`config.mk`:
```
export PLATFORM = ihp-sg13g2
export DESIGN_NAME = aes_stream_arbiter
export DESIGN_NICKNAME = d
export VERILOG_FILES = /design/src/rtl/aes_stream_arbiter.sv
export SDC_FILE = /design/constraint.sdc
export NUM_CORES = 1
export LEC_CHECK = 0
export ABC_CLOCK_PERIOD_IN_PS = 1700
export BUFFER_PORTS_ARGS = -buffer_cell sg13g2_buf_4
export CORE_AREA = 18 18 256 259
export DETAILED_ROUTE_END_ITERATION = 10
export DIE_AREA = 0 0 274 277
export GPL_ROUTABILITY_DRIVEN = 0
export PLACE_DENSITY = 0.52
export REMOVE_ABC_BUFFERS = 1
export SYNTH_ARGS = -nofsm -noshare
export SYNTH_HDL_FRONTEND = slang
export SYNTH_SLANG_ARGS = --single-unit
export TNS_END_PERCENT = 10
```
`constraint.sdc`:
```
create_clock -name ap_clk -period 1.7 [get_ports ap_clk]
set_input_delay 0.255 -clock ap_clk [delete_from_list [all_inputs] [get_ports ap_clk]]
set_output_delay 0.255 -clock ap_clk [all_outputs]
set_load 0.01 [all_outputs]
```
`src/rtl/aes_stream_arbiter.sv`:
```
// Two-requester packet arbiter in front of a single AES stream core; an ID FIFO
// steers results back in grant order. Optional stall watchdog: AES_ARB_WATCHDOG_EN.
module aes_stream_arbiter #(
  parameter int DATA_W      = 128,
  parameter int ID_DEPTH    = 4,
  parameter int WDOG_CYCLES = 1024
) (
  input  logic                   ap_clk,
  input  logic                   ap_rst_n,
  input  logic [1:0][DATA_W-1:0] s_tdata,
  input  logic [1:0]             s_tvalid,
  input  logic [1:0]             s_tlast,
  output logic [1:0]             s_tready,
  output logic [DATA_W-1:0]      core_in_tdata,
  output logic                   core_in_tvalid,
  output logic                   core_in_tlast,
  input  logic                   core_in_tready,
  input  logic [DATA_W-1:0]      core_out_tdata,
  input  logic                   core_out_tvalid,
  input  logic                   core_out_tlast,
  output logic                   core_out_tready,
  output logic [1:0][DATA_W-1:0] m_tdata,
  output logic [1:0]             m_tvalid,
  output logic [1:0]             m_tlast,
  input  logic [1:0]             m_tready,
  output logic [1:0]             grant,
  output logic                   stall
);

  localparam int PW = $clog2(ID_DEPTH);

  typedef enum logic [1:0] {IDLE, GNT0, GNT1} state_t;

  state_t              state_q, state_d;
  logic                last_served_q;
  logic [ID_DEPTH-1:0] id_mem;
  logic [PW-1:0]       wr_ptr, rd_ptr;
  logic [PW:0]         count;
  logic                fifo_full, fifo_empty;
  logic                push, push_id, pop, sel, head;

  assign fifo_full  = (count == (PW+1)'(ID_DEPTH));
  assign fifo_empty = (count == '0);

  // Input side: a packet owns the core input until its tlast beat is accepted
  always_comb begin
    state_d        = state_q;
    push           = 1'b0;
    push_id        = 1'b0;
    sel            = 1'b0;
    grant          = '0;
    s_tready       = '0;
    core_in_tdata  = '0;
    core_in_tvalid = 1'b0;
    core_in_tlast  = 1'b0;
    case (state_q)
      IDLE: begin
        if (!fifo_full && |s_tvalid) begin
          push    = 1'b1;
          push_id = (&s_tvalid) ? ~last_served_q : s_tvalid[1];
          state_d = push_id ? GNT1 : GNT0;
        end
      end
      GNT0, GNT1: begin
        sel            = (state_q == GNT1);
        grant[sel]     = 1'b1;
        core_in_tdata  = s_tdata[sel];
        core_in_tvalid = s_tvalid[sel];
        core_in_tlast  = s_tlast[sel];
        s_tready[sel]  = core_in_tready;
        if (core_in_tvalid && core_in_tready && core_in_tlast) state_d = IDLE;
      end
      default: state_d = IDLE;
    endcase
  end

  // Output side: results belong to the oldest outstanding grant
  always_comb begin
    head            = id_mem[rd_ptr];
    m_tdata         = '0;
    m_tvalid        = '0;
    m_tlast         = '0;
    core_out_tready = 1'b0;
    if (!fifo_empty) begin
      m_tdata[head]   = core_out_tdata;
      m_tvalid[head]  = core_out_tvalid;
      m_tlast[head]   = core_out_tlast;
      core_out_tready = m_tready[head];
    end
  end

  assign pop = core_out_tvalid & core_out_tready & core_out_tlast;

  always_ff @(posedge ap_clk or negedge ap_rst_n) begin
    if (!ap_rst_n) begin
      state_q       <= IDLE;
      last_served_q <= 1'b1;
      id_mem        <= '0;
      wr_ptr        <= '0;
      rd_ptr        <= '0;
      count         <= '0;
    end else begin
      state_q <= state_d;
      if (push) begin
        id_mem[wr_ptr] <= push_id;
        wr_ptr         <= wr_ptr + 1'b1;
        last_served_q  <= push_id;
      end
      if (pop) rd_ptr <= rd_ptr + 1'b1;
      case ({push, pop})
        2'b10:   count <= count + 1'b1;
        2'b01:   count <= count - 1'b1;
        default: count <= count;
      endcase
    end
  end

`ifdef AES_ARB_WATCHDOG_EN
  localparam int CW = $clog2(WDOG_CYCLES + 1);

  logic [CW-1:0] wdog_cnt;
  logic          wdog_hit, any_hs;

  assign wdog_hit = (core_in_tvalid & ~core_in_tready) | (|(m_tvalid & ~m_tready)) |
                    (~fifo_empty & ~core_out_tvalid);
  assign any_hs   = (core_in_tvalid & core_in_tready) | (core_out_tvalid & core_out_tready);

  always_ff @(posedge ap_clk or negedge ap_rst_n) begin
    if (!ap_rst_n)                                   wdog_cnt <= '0;
    else if (any_hs || !wdog_hit)                    wdog_cnt <= '0;
    else if (wdog_cnt != CW'(WDOG_CYCLES))           wdog_cnt <= wdog_cnt + 1'b1;
  end

  assign stall = (wdog_cnt >= CW'(WDOG_CYCLES));
`else
  assign stall = 1'b0;
`endif

endmodule
```
Word level (Yosys, flattened, before mapping)

Index checks and enable logic that the tools add are counted.

Equal/unequal tests: 7
Bitwise operators: 7
Multiplexer cells: 38
$lt $le $gt $ge: 7
Reduce and logical (&&, ||, !) cells: 14
$add $sub $neg: 4

Operators by type and width:

| operator            | count |
|---|---|
| $mux 128            | 4 |
| $and 256x256->256   | 1 |
| $mux 256            | 1 |
| $demux 128 s1       | 1 |
| $mux 1              | 18 |
| $mux 2              | 7 |
| $and 2x2->2         | 3 |
| $logic_and 1x1->1   | 6 |
| $lt 2x3->1 const B  | 2 |
| $pmux 3 s2          | 1 |
| $add 2x1->2 const B | 2 |
| $bwmux 4            | 1 |
| $eq 2x1->1 const B  | 2 |
| $eq 2x2->1 const B  | 2 |
| $lt 1x2->1 const B  | 2 |
| $ne 2x2->1 const B  | 2 |
| $pmux 2 s2          | 1 |
| $reduce_and 2->1    | 2 |
| $reduce_or 2->1     | 2 |
| $add 3x1->3 const B | 1 |
| $eq 3x3->1 const B  | 1 |
| $logic_not 3->1     | 1 |
| $sub 3x1->3 const B | 1 |
| $and 1x1->1         | 2 |
| 9 further kinds     | 11 |

Logic and storage cells: 83
Register bits after elaboration: 14

Logic depth before layout (Yosys ltp)

Gate-level depths: netlist (run 1).

Depth in word-level cells: 9
Mapped depth: 8

Least setup slack after synthesis (run 1)

Ideal clock, no wire load.

Path kind: flip-flop to flip-flop
Start point: register rd_ptr[0]
End point: register count[1]
Slack: 0.448 ns
Library setup time: 0.125 ns
Data required time: 1.575 ns
Arrival time: 1.127 ns
Stages on the path, launching flop included: 9
Clock period less this slack: 1.252 ns
Cell sequence: dfrbpq_1 -> buf_8 -> mux4_1 -> buf_8 -> mux2_1 -> nand4_1 -> buf_4 -> mux2_1 -> xnor2_1

Cells in the longest elaborated chain, start to end: 9
Elaborated cells on any way between the ends: 11
Classes of those cells: 2 x eq/ne; 6 x mux; 2 x bitwise; 1 x reduce/logical

Ends and longest elaborated chain:

| item                                                   | RTL line | source |
|---|---|---|
| from (decl)                                            | 37       | `logic [PW-1:0] wr_ptr, rd_ptr;` |
| from (signal assigned)                                 | 109      | `if (pop) rd_ptr <= rd_ptr + 1'b1;` |
| $bmux 1 s2 (*)                                         | 79       | `head = id_mem[rd_ptr];` |
| $mux 1 (implied by the code) (*)                       | 79       |  |
| $mux 1 (implied by the code) (*) (2 in series)         | 88       | `core_out_tready = m_tready[head];` |
| $mux 1 (*)                                             | 84       | `if (!fifo_empty) begin` |
| $and 1x1->1 (*) (2 in series)                          | 92       | `assign pop = core_out_tvalid & core_out_tready & core_out_tlast;` |
| $eq 2x1->1 / $eq 2x2->1 (equally long branches)        | 110      | `case ({push, pop})` |
| $pmux 3 s2 / $reduce_bool 2->1 (equally long branches) | --       |  |
| to (signal assigned)                                   | 111      | `2'b10: count <= count + 1'b1;` |
| to (signal assigned)                                   | 112      | `2'b01: count <= count - 1'b1;` |
| to (signal assigned)                                   | 113      | `default: count <= count;` |
| to (decl)                                              | 38       | `logic [PW:0] count;` |

Mark *: on every way between the ends. The rest lies on a longest branch, timed or not. The select of a mux whose other input is x is not followed.
A chain may end at the register's enable or synchronous reset.

==> impl_metrics.yaml, run 1 <==
drt:
  wl_metal4_um: 4120
  wl_metal3_um: 33000
  post_drt_wl_per_cell_um: 45.4
  dr.pass1.iters: 5
  route.detailed.drc: 0
  wl_metal2_um: 37700
  vias: 8971
  first_iter_violations: 603
  ant_nets: 0
  viasPerCell: 5.43
  drt_wl_total_um: 75100
power_and_ir_drop:
  ir_drop_v: 0.0145
  cellLeakagePower_nw: 2530
  powerDensity_mw_per_mm2: 741
flow_run:
  drv_cap: 0
cts:
  clk_latency_ns: 0.13
  holdBufCountCts: 0
  cts_tree: "built"
  numCtsBuffers: 3
  htreeDepth: 1
  cts.sinks: 14
  path_clk_slew_ns: 0.03
  clockBufferDepth: 2
  root_buffer: "buf_8"
placed_design:
  pre_cts_ws_ns: 0.194
  port_buffers: 789
  dpl.hpwl_um: 70900
  placed_cell_area_mm2: 0.0189
  dp.cells: 1648
setup_path:
  crit_required_ns: 1.44
  startpoint_type: "flop"
  arrival_ns: 1.33
  crit_type: "reg -> out"
  cp-end-kind: "output port"
  cp_max_fo: 8
floorplanning:
  die_h_um: 277
  coreArea_mm2: 0.0566
  die_area_mm2: 0.0759
  start_util: 0.122
  ioPinCount: 791
  tapCellCount: 0
  die_w_um: 274
  num_rows: 63
grt:
  grt_first_pass_wirelength_um: 96000
  antenna_found_initial: 0
  grt-ovfl-total: 0
  grt_max_degree: 9
  grt_pass1_vias: 8784
  grt_use_total: 0.124
hold_path:
  hp-class: "reg -> reg"
finish:
  nets: 2050
  n_antenna_cell: 0
  layout-drive-gt1-share: 0.497
  finalInstanceArea_mm2: 0.0190
  fin_util: 0.335
  fin_cells: 1653
  syn2layout_area_growth_pct: 175
yosys:
  muxShareOfSynthArea: 0.0187
  synth_seq_cells: 14
  synth_simple_gate_area_frac: 0.446
  synth_area_per_cell_um2: 8.57
  synth_largest_area_cell: "nor2_1"
  synth.distinct_cells: 24
  synth_area_mm2: 0.00690
  synth_common_cells: "265 x nor2_1, 138 x inv_1, 135 x nand2_1"
  yosysSeqAreaShare: 0.0994
  ys.flop_type: "dfrbpq_1"
  synth_area_leaders: "nor2_1 28%, a22oi_1 21%, nand2_1 14%"
  syn_inst: 805
  synthXorXnorAreaFrac: 0.0147
  synth_comb_area_leader: "simple AND/OR/NAND/NOR gates"
  synth_compound_area_frac: 0.221
  synth_top_cell_area_share: 0.279
  yosysMostFrequentCell: "nor2_1"
  ys_warn_count: 1
sta:
  hold_viol_final: 0
  maxSlewViolCount: 0
  tns_ns: 0
  period_needed_ns: 1.58
  rsz0062_at_grt: "false"
  drv_fanout: 0
  tightest_slew_ns: 0.213
  finalSetupViolations: 0
  slew_headroom: 0.915
  fin_crit_sh: 0.930
  fmax_ghz: 0.633
  finalClockSkew_ns: 0.000557
  fin_ws_ns: 0.120
status:
  status: "finished clean"
-- placed cells by master, fill, tap and decap left out --
master    instances
nor2b_2           2
and4_1            1
o21ai_1           4
nand2b_1          3
tielo             1
a221oi_1          2
nor2_1          265
buf_8            10
and2_1            4
buf_2            16
a21oi_1           3
a22oi_1         132
buf_1           108
dfrbpq_1         14
nand3_1           4
mux4_1            1
xnor2_1           5
or2_1             2
xor2_1            2
nand4_1           1
mux2_1            5
nand3b_1          1
buf_4           794
nand2_1         135
inv_1           138
-- worst paths after layout --
path	endpoint	startpoint	cells after the start	slack (ns)
setup / recovery	m_tdata[156]	rd_ptr[1]$_DFFE_PN0P_	7	0.12
max in group asynchronous	wr_ptr[1]$_DFFE_PN0P_	ap_rst_n	2	1.10
hold / removal	last_served_q$_DFFE_PN1P_	last_served_q$_DFFE_PN1P_	2	0.31
min in group asynchronous	rd_ptr[1]$_DFFE_PN0P_	ap_rst_n	1	0.34
setup reg to reg	count[1]$_DFFE_PN0P_	rd_ptr[0]$_DFFE_PN0P_	7	0.27
hold reg to reg	last_served_q$_DFFE_PN1P_	last_served_q$_DFFE_PN1P_	2	0.31
-- layout make-up --
cell class / count / area [um2]
inverters: 138 / 751
multi-input cells: 572 / 4840
repair buffers: 925 / 12600
clock buffers: 3 / 70.8
flip-flops and latches: 14 / 686
fillers: 3915 / 37600
tie cells: 1 / 7.26
-- registers in the layout, summed over array words and instances (netlist names) --
name           cells
count              3
rd_ptr             2
last_served_q      1
state_q            2
id_mem             4
wr_ptr             2
-- repair_timing --
item	in CTS	in global routing
resized for setup	0	2
setup buffers	0	2
setup endpoints to repair	0	28
hold endpoints to repair	0	0
-- layer usage --
metal / vias up / part of all wire / global-route usage
Metal1: 4219 / - / -
Metal2: 4413 / 0.50 / 0.305
Metal3: 325 / 0.44 / 0.193
Metal4: 14 / 0.055 / 0.00869
Metal5: - / 0.0037 / 0.00116
-- power breakdown --
group          total, mW  switching (mW)  internal, mW
registers          0.770           0.103         0.667
clock network      0.204          0.0720         0.130
logic               13.1            6.84          6.25
-- worst max-delay path: stages (launching register included) --
cell and delay (ns):
dfrbpq_1 0.23, mux2_1 0.19, o21ai_1 0.12, buf_8 0.12
buf_2 0.13, buf_1 0.21, nor2_1 0.09, buf_4 0.10
-- cells by family (layout without fill, tap and decap cells) --
kind of cell | after synthesis | count (layout)
multiplexers | 6 | 6
flip-flops | 14 | 14
XOR/XNOR | 7 | 7
other | 1 | 1
AO/OA/AOI/OAI | 141 | 141
AND/OR/NAND/NOR | 418 | 418
buffers and inverters | 218 | 1066
-- stage by stage --
| stage | total power, mW | hold slack [ns] |
|---|---|---|
| detailed placement | 13.8 | 0.295 |
| global placement | 13.9 | 0.293 |
| finish | 14.1 | 0.309 |
| global route | 14.9 | 0.327 |
| floorplan | 4.59 | 0.272 |
| CTS | 14.0 | 0.305 |
(Power assumes the default switching activity.)
==> inputs of run 2 (changes only) <==
Settings changed: CELL_PAD_IN_SITES_DETAIL_PLACEMENT set to 2, CELL_PAD_IN_SITES_GLOBAL_PLACEMENT set to 2, CORE_AREA 18 18 256 259 to unset, CORE_UTILIZATION set to 11, CTS_BUF_LIST set to sg13g2_buf_8, DIE_AREA 0 0 274 277 to unset, PLACE_DENSITY 0.52 to 0.93.
==> impl_metrics.yaml, run 2 (synthesis results as in run 1) <==
setup_path:
  cp-end-kind: "output port"
  crit_type: "reg -> out"
  crit_required_ns: 1.44
  arrival_ns: 1.37
  path_cells: "nor2_1, nand2b_1, buf_8, buf_4, buf_1, nand2_1, nor2_1, buf_4"
  crit_path_max_incr_delay_ns: 0.23
  startpoint_type: "flop"
  cp_max_fo: 8
  worst_path_max_delay_cell: "dfrbpq_1"
sta:
  tightest_slew_ns: 0.242
  fmax_ghz: 0.616
  rsz0062_at_grt: "false"
  maxSlewViolCount: 0
  finalClockSkew_ns: 0.00259
  period_needed_ns: 1.62
  drv_fanout: 0
  finalSetupViolations: 0
  hold_viol_final: 0
  slew_headroom: 0.903
  fin_crit_sh: 0.956
grt:
  grt_first_pass_wirelength_um: 105000
  antenna_found_initial: 0
  grt_pass1_vias: 9363
  grt-ovfl-total: 0
  grt_max_degree: 9
  grt_use_total: 0.126
placed_design:
  dp.cells: 1652
  port_buffers: 789
  dpl.hpwl_um: 77900
drt:
  drt_wl_total_um: 82600
  first_iter_violations: 774
  viasPerCell: 5.56
  post_drt_wl_per_cell_um: 49.9
  vias: 9195
  dr.pass1.iters: 5
  ant_nets: 0
  route.detailed.drc: 0
cts:
  clk_latency_ns: 0.13
  cts_tree: "built"
  clockBufferDepth: 2
  htreeDepth: 1
  root_buffer: "buf_8"
  numCtsBuffers: 3
  path_clk_slew_ns: 0.03
  cts.sinks: 14
floorplanning:
  num_rows: 65
  coreArea_mm2: 0.0614
  start_util: 0.112
  die_h_um: 285
  die_area_mm2: 0.0815
  tapCellCount: 0
  ioPinCount: 791
  die_w_um: 285
finish:
  layout.cells.most_common_list: "790 x buf_4, 265 x nor2_1, 138 x inv_1"
  largest_reg_flops: 4
  reg.largest.list: "id_mem: 4 flops, count: 3 flops"
  layout-drive-gt1-share: 0.497
  n_antenna_cell: 0
  layout_commonest_cell: "buf_4"
  regMostFlops: "id_mem"
  nets: 2052
  multi_input_area_mm2: 0.00484
  syn2layout_area_growth_pct: 174
  fillCellCount: 4568
  fin_cells: 1655
  regArea_um2: 686
flow_run:
  drv_cap: 0
power_and_ir_drop:
  finalPower_mw: 14.4
  cellLeakagePower_nw: 2810
  ir_drop_v: 0.0155
  powerDensity_mw_per_mm2: 762
status:
  status: "finished clean"
hold_path:
  hp-class: "reg -> reg"
## run 2: path summary, 6_finish.rpt
path / from / endpoint / slack (ns) / depth (start not counted)
max: count[1]$_DFFE_PN0P_ / m_tdata[205] / 0.08 / 8
min: last_served_q$_DFFE_PN1P_ / last_served_q$_DFFE_PN1P_ / 0.31 / 2
max reg2reg: rd_ptr[0]$_DFFE_PN0P_ / count[2]$_DFFE_PN0P_ / 0.28 / 6
min reg2reg: last_served_q$_DFFE_PN1P_ / last_served_q$_DFFE_PN1P_ / 0.31 / 2
max in group asynchronous: ap_rst_n / id_mem[0]$_DFFE_PN0P_ / 1.07 / 2
min in group asynchronous: ap_rst_n / count[2]$_DFFE_PN0P_ / 0.33 / 1
## run 2: power by group
group | total [mW] | switching (mW) | internal [mW]
sequential | 0.773 | 0.107 | 0.667
clock | 0.212 | 0.0792 | 0.130
combinational | 13.4 | 7.21 | 6.23
total | 14.4 | 7.40 | 7.03
## run 2: repair_timing
action | in CTS | in global routing
gates resized for setup | 0 | 3
setup endpoints to repair | 0 | 14
hold buffers | 0 | 0
setup buffers | 0 | 0
## run 2: critical path: cells and delay by family, from the launching register on
family	cells	cell delay, ns
AND/OR/NAND/NOR	4	0.49
flip-flops	1	0.23
buffers and inverters	4	0.53
## run 2: per-stage QoR
step	TNS (ns)	hold WS, ns	area, um2	util	setup WS [ns]
after CTS	0	0.314	18900	0.308	0.0725
after global routing	0	0.330	18900	0.308	0.00870
final	0	0.313	18900	0.308	0.0754
after floorplan	-615.72	0.272	6280	-	-2.10
after global placement	0	0.289	18900	0.307	0.284
after detailed placement	0	0.305	18900	0.307	0.237
## run 2: cell type report
cell class / count / area share
sequential: 14 / 0.0362
multi-input combinational: 572 / 0.255
clock buffer: 3 / 0.00374
inverter: 138 / 0.0397
tie: 1 / 0.000383
timing repair buffer: 927 / 0.665
## run 2: metal layers
metal   global-route usage  routed length [um]  up-vias  share of wire
Metal2               0.310               42300     4644           0.51
Metal5            0.000765                 145        -         0.0018
Metal1                   -                   -     4226              -
Metal4              0.0115                3920        6          0.047
Metal3               0.194               36300      319           0.44
==> inputs of run 3 (changes only) <==
Settings changed: PLACE_DENSITY 0.93 to unset, PLACE_DENSITY_LB_ADDON set to 0.1.
==> impl_metrics.yaml, run 3 (synthesis results as in run 1) <==
cts:
  holdBufCountCts: 0
  numCtsBuffers: 3
  path_clk_slew_ns: 0.03
  clockBufferDepth: 2
  cts_tree: "built"
  cts.sinks: 14
  clk_latency_ns: 0.13
  htreeDepth: 1
  root_buffer: "buf_8"
setup_path:
  cp-end-kind: "output port"
  cp-startpoint: "rd_ptr[0]$_DFFE_PN0P_"
  path_cells: "mux4_1, buf_4, buf_1, buf_2, buf_1, nor2_1, buf_4"
  crit_path_max_incr_delay_ns: 0.24
  worst_path_max_delay_cell: "mux4_1"
  arrival_ns: 1.35
  cp_max_fo: 8
  startpoint_type: "flop"
  crit_type: "reg -> out"
  r2r-start: "rd_ptr[0]$_DFFE_PN0P_"
  crit_required_ns: 1.44
grt:
  antenna_found_initial: 0
  grt_pass1_vias: 9492
  grt_first_pass_wirelength_um: 103000
  grt_use_total: 0.123
  grt-ovfl-total: 0
  grt_max_degree: 9
finish:
  fin_util: 0.308
  layout-drive-gt1-share: 0.507
  largest_reg_flops: 4
  nets: 2044
  regMostFlops: "id_mem"
  layout.cells.most_common_list: "793 x buf_4, 265 x nor2_1, 138 x inv_1"
  n_antenna_cell: 0
  syn2layout_area_growth_pct: 174
  reg.largest.list: "id_mem: 4 flops, count: 3 flops"
  layout_commonest_cell: "buf_4"
flow_run:
  drv_cap: 0
floorplanning:
  num_rows: 65
  coreArea_mm2: 0.0614
  die_area_mm2: 0.0815
  ioPinCount: 791
  die_w_um: 285
  start_util: 0.112
  tapCellCount: 0
  die_h_um: 285
power_and_ir_drop:
  ir_drop_v: 0.0239
  powerDensity_mw_per_mm2: 759
  cellLeakagePower_nw: 2800
drt:
  first_iter_violations: 440
  wl_metal4_um: 2480
  viasPerCell: 5.31
  wl_metal2_um: 43300
  post_drt_wl_per_cell_um: 49.1
  ant_nets: 0
  route.detailed.drc: 0
  dr.pass1.iters: 4
  vias: 8753
  drt_wl_total_um: 80800
  wl_metal3_um: 34300
sta:
  tns_ns: 0
  fin_ws_ns: 0.0942
  maxSlewViolCount: 0
  finalSetupViolations: 0
  rsz0062_at_grt: "false"
  hold_viol_final: 0
  tightest_slew_ns: 0.296
  finalClockSkew_ns: 0.000340
  drv_fanout: 0
  fin_crit_sh: 0.945
  slew_headroom: 0.882
  whs_ns: 0.298
  fmax_ghz: 0.623
  period_needed_ns: 1.61
status:
  status: "finished clean"
placed_design:
  pre_cts_ws_ns: 0.0402
  dpl.hpwl_um: 76000
  port_buffers: 789
hold_path:
  hp-start: "id_mem[3]$_DFFE_PN0P_"
  hp-class: "reg -> reg"
## run 3: changes by cell type in the layout (fill, tap and decap cells not counted)
cell      previous run  this run
buf_1              108        89
buf_2               24        32
buf_4              790       793
dfrbpq_1            14        13
dfrbpq_2             0         1
nand2_1            135       134
nand2_2              0         1
## run 3: timing repair
| action | CTS | global route |
|---|---|---|
| resized for setup | 3 | 15 |
| setup buffers | 1 | 0 |
| setup endpoints to repair | 39 | 76 |
## run 3: area by class of cell
| type | count | area (um2) |
|---|---|---|
| inverter | 138 | 751 |
| clock buffer | 3 | 70.8 |
| fill | 4592 | 42500 |
| timing repair buffer | 919 | 12600 |
| multi-input combinational | 572 | 4840 |
| sequential | 14 | 688 |
| tie | 1 | 7.26 |
## run 3: stage by stage
step	std cells	power, mW	cell area (um2)
2_1_floorplan	725	4.59	6280
4_1_cts	1647	14.4	18900
5_1_grt	1647	15.3	18900
3_5_place_dp	1643	14.1	18800
3_3_place_gp	1641	14.2	18800
6_report	1647	14.4	18900
## run 3: final timing paths
path	end	slack (ns)	depth (start not counted)
max	m_tdata[85]	0.09	7
min	id_mem[3]$_DFFE_PN0P_	0.30	2
max reg2reg	rd_ptr[1]$_DFFE_PN0P_	0.25	7
min reg2reg	id_mem[3]$_DFFE_PN0P_	0.30	2
max in group asynchronous	id_mem[1]$_DFFE_PN0P_	1.08	2
min in group asynchronous	state_q[1]$_DFFE_PN0P_	0.35	1
## run 3: metal layers
layer   share of wire  GRT usage
Metal4          0.031    0.00842
Metal5         0.0093    0.00454
Metal2           0.54      0.302
Metal3           0.42      0.187
## run 3: worst max-delay path, delay by kind of cell (launching register included)
family / cells / cell delay (ns)
flip-flops: 1 / 0.22
AND/OR/NAND/NOR: 1 / 0.11
buffers and inverters: 5 / 0.64
multiplexers: 1 / 0.24
## run 3: power by group
group          switching, mW  internal (mW)  total [mW]
combinational           7.13           6.25        13.4
sequential             0.104          0.670       0.773
clock                 0.0706          0.130       0.203
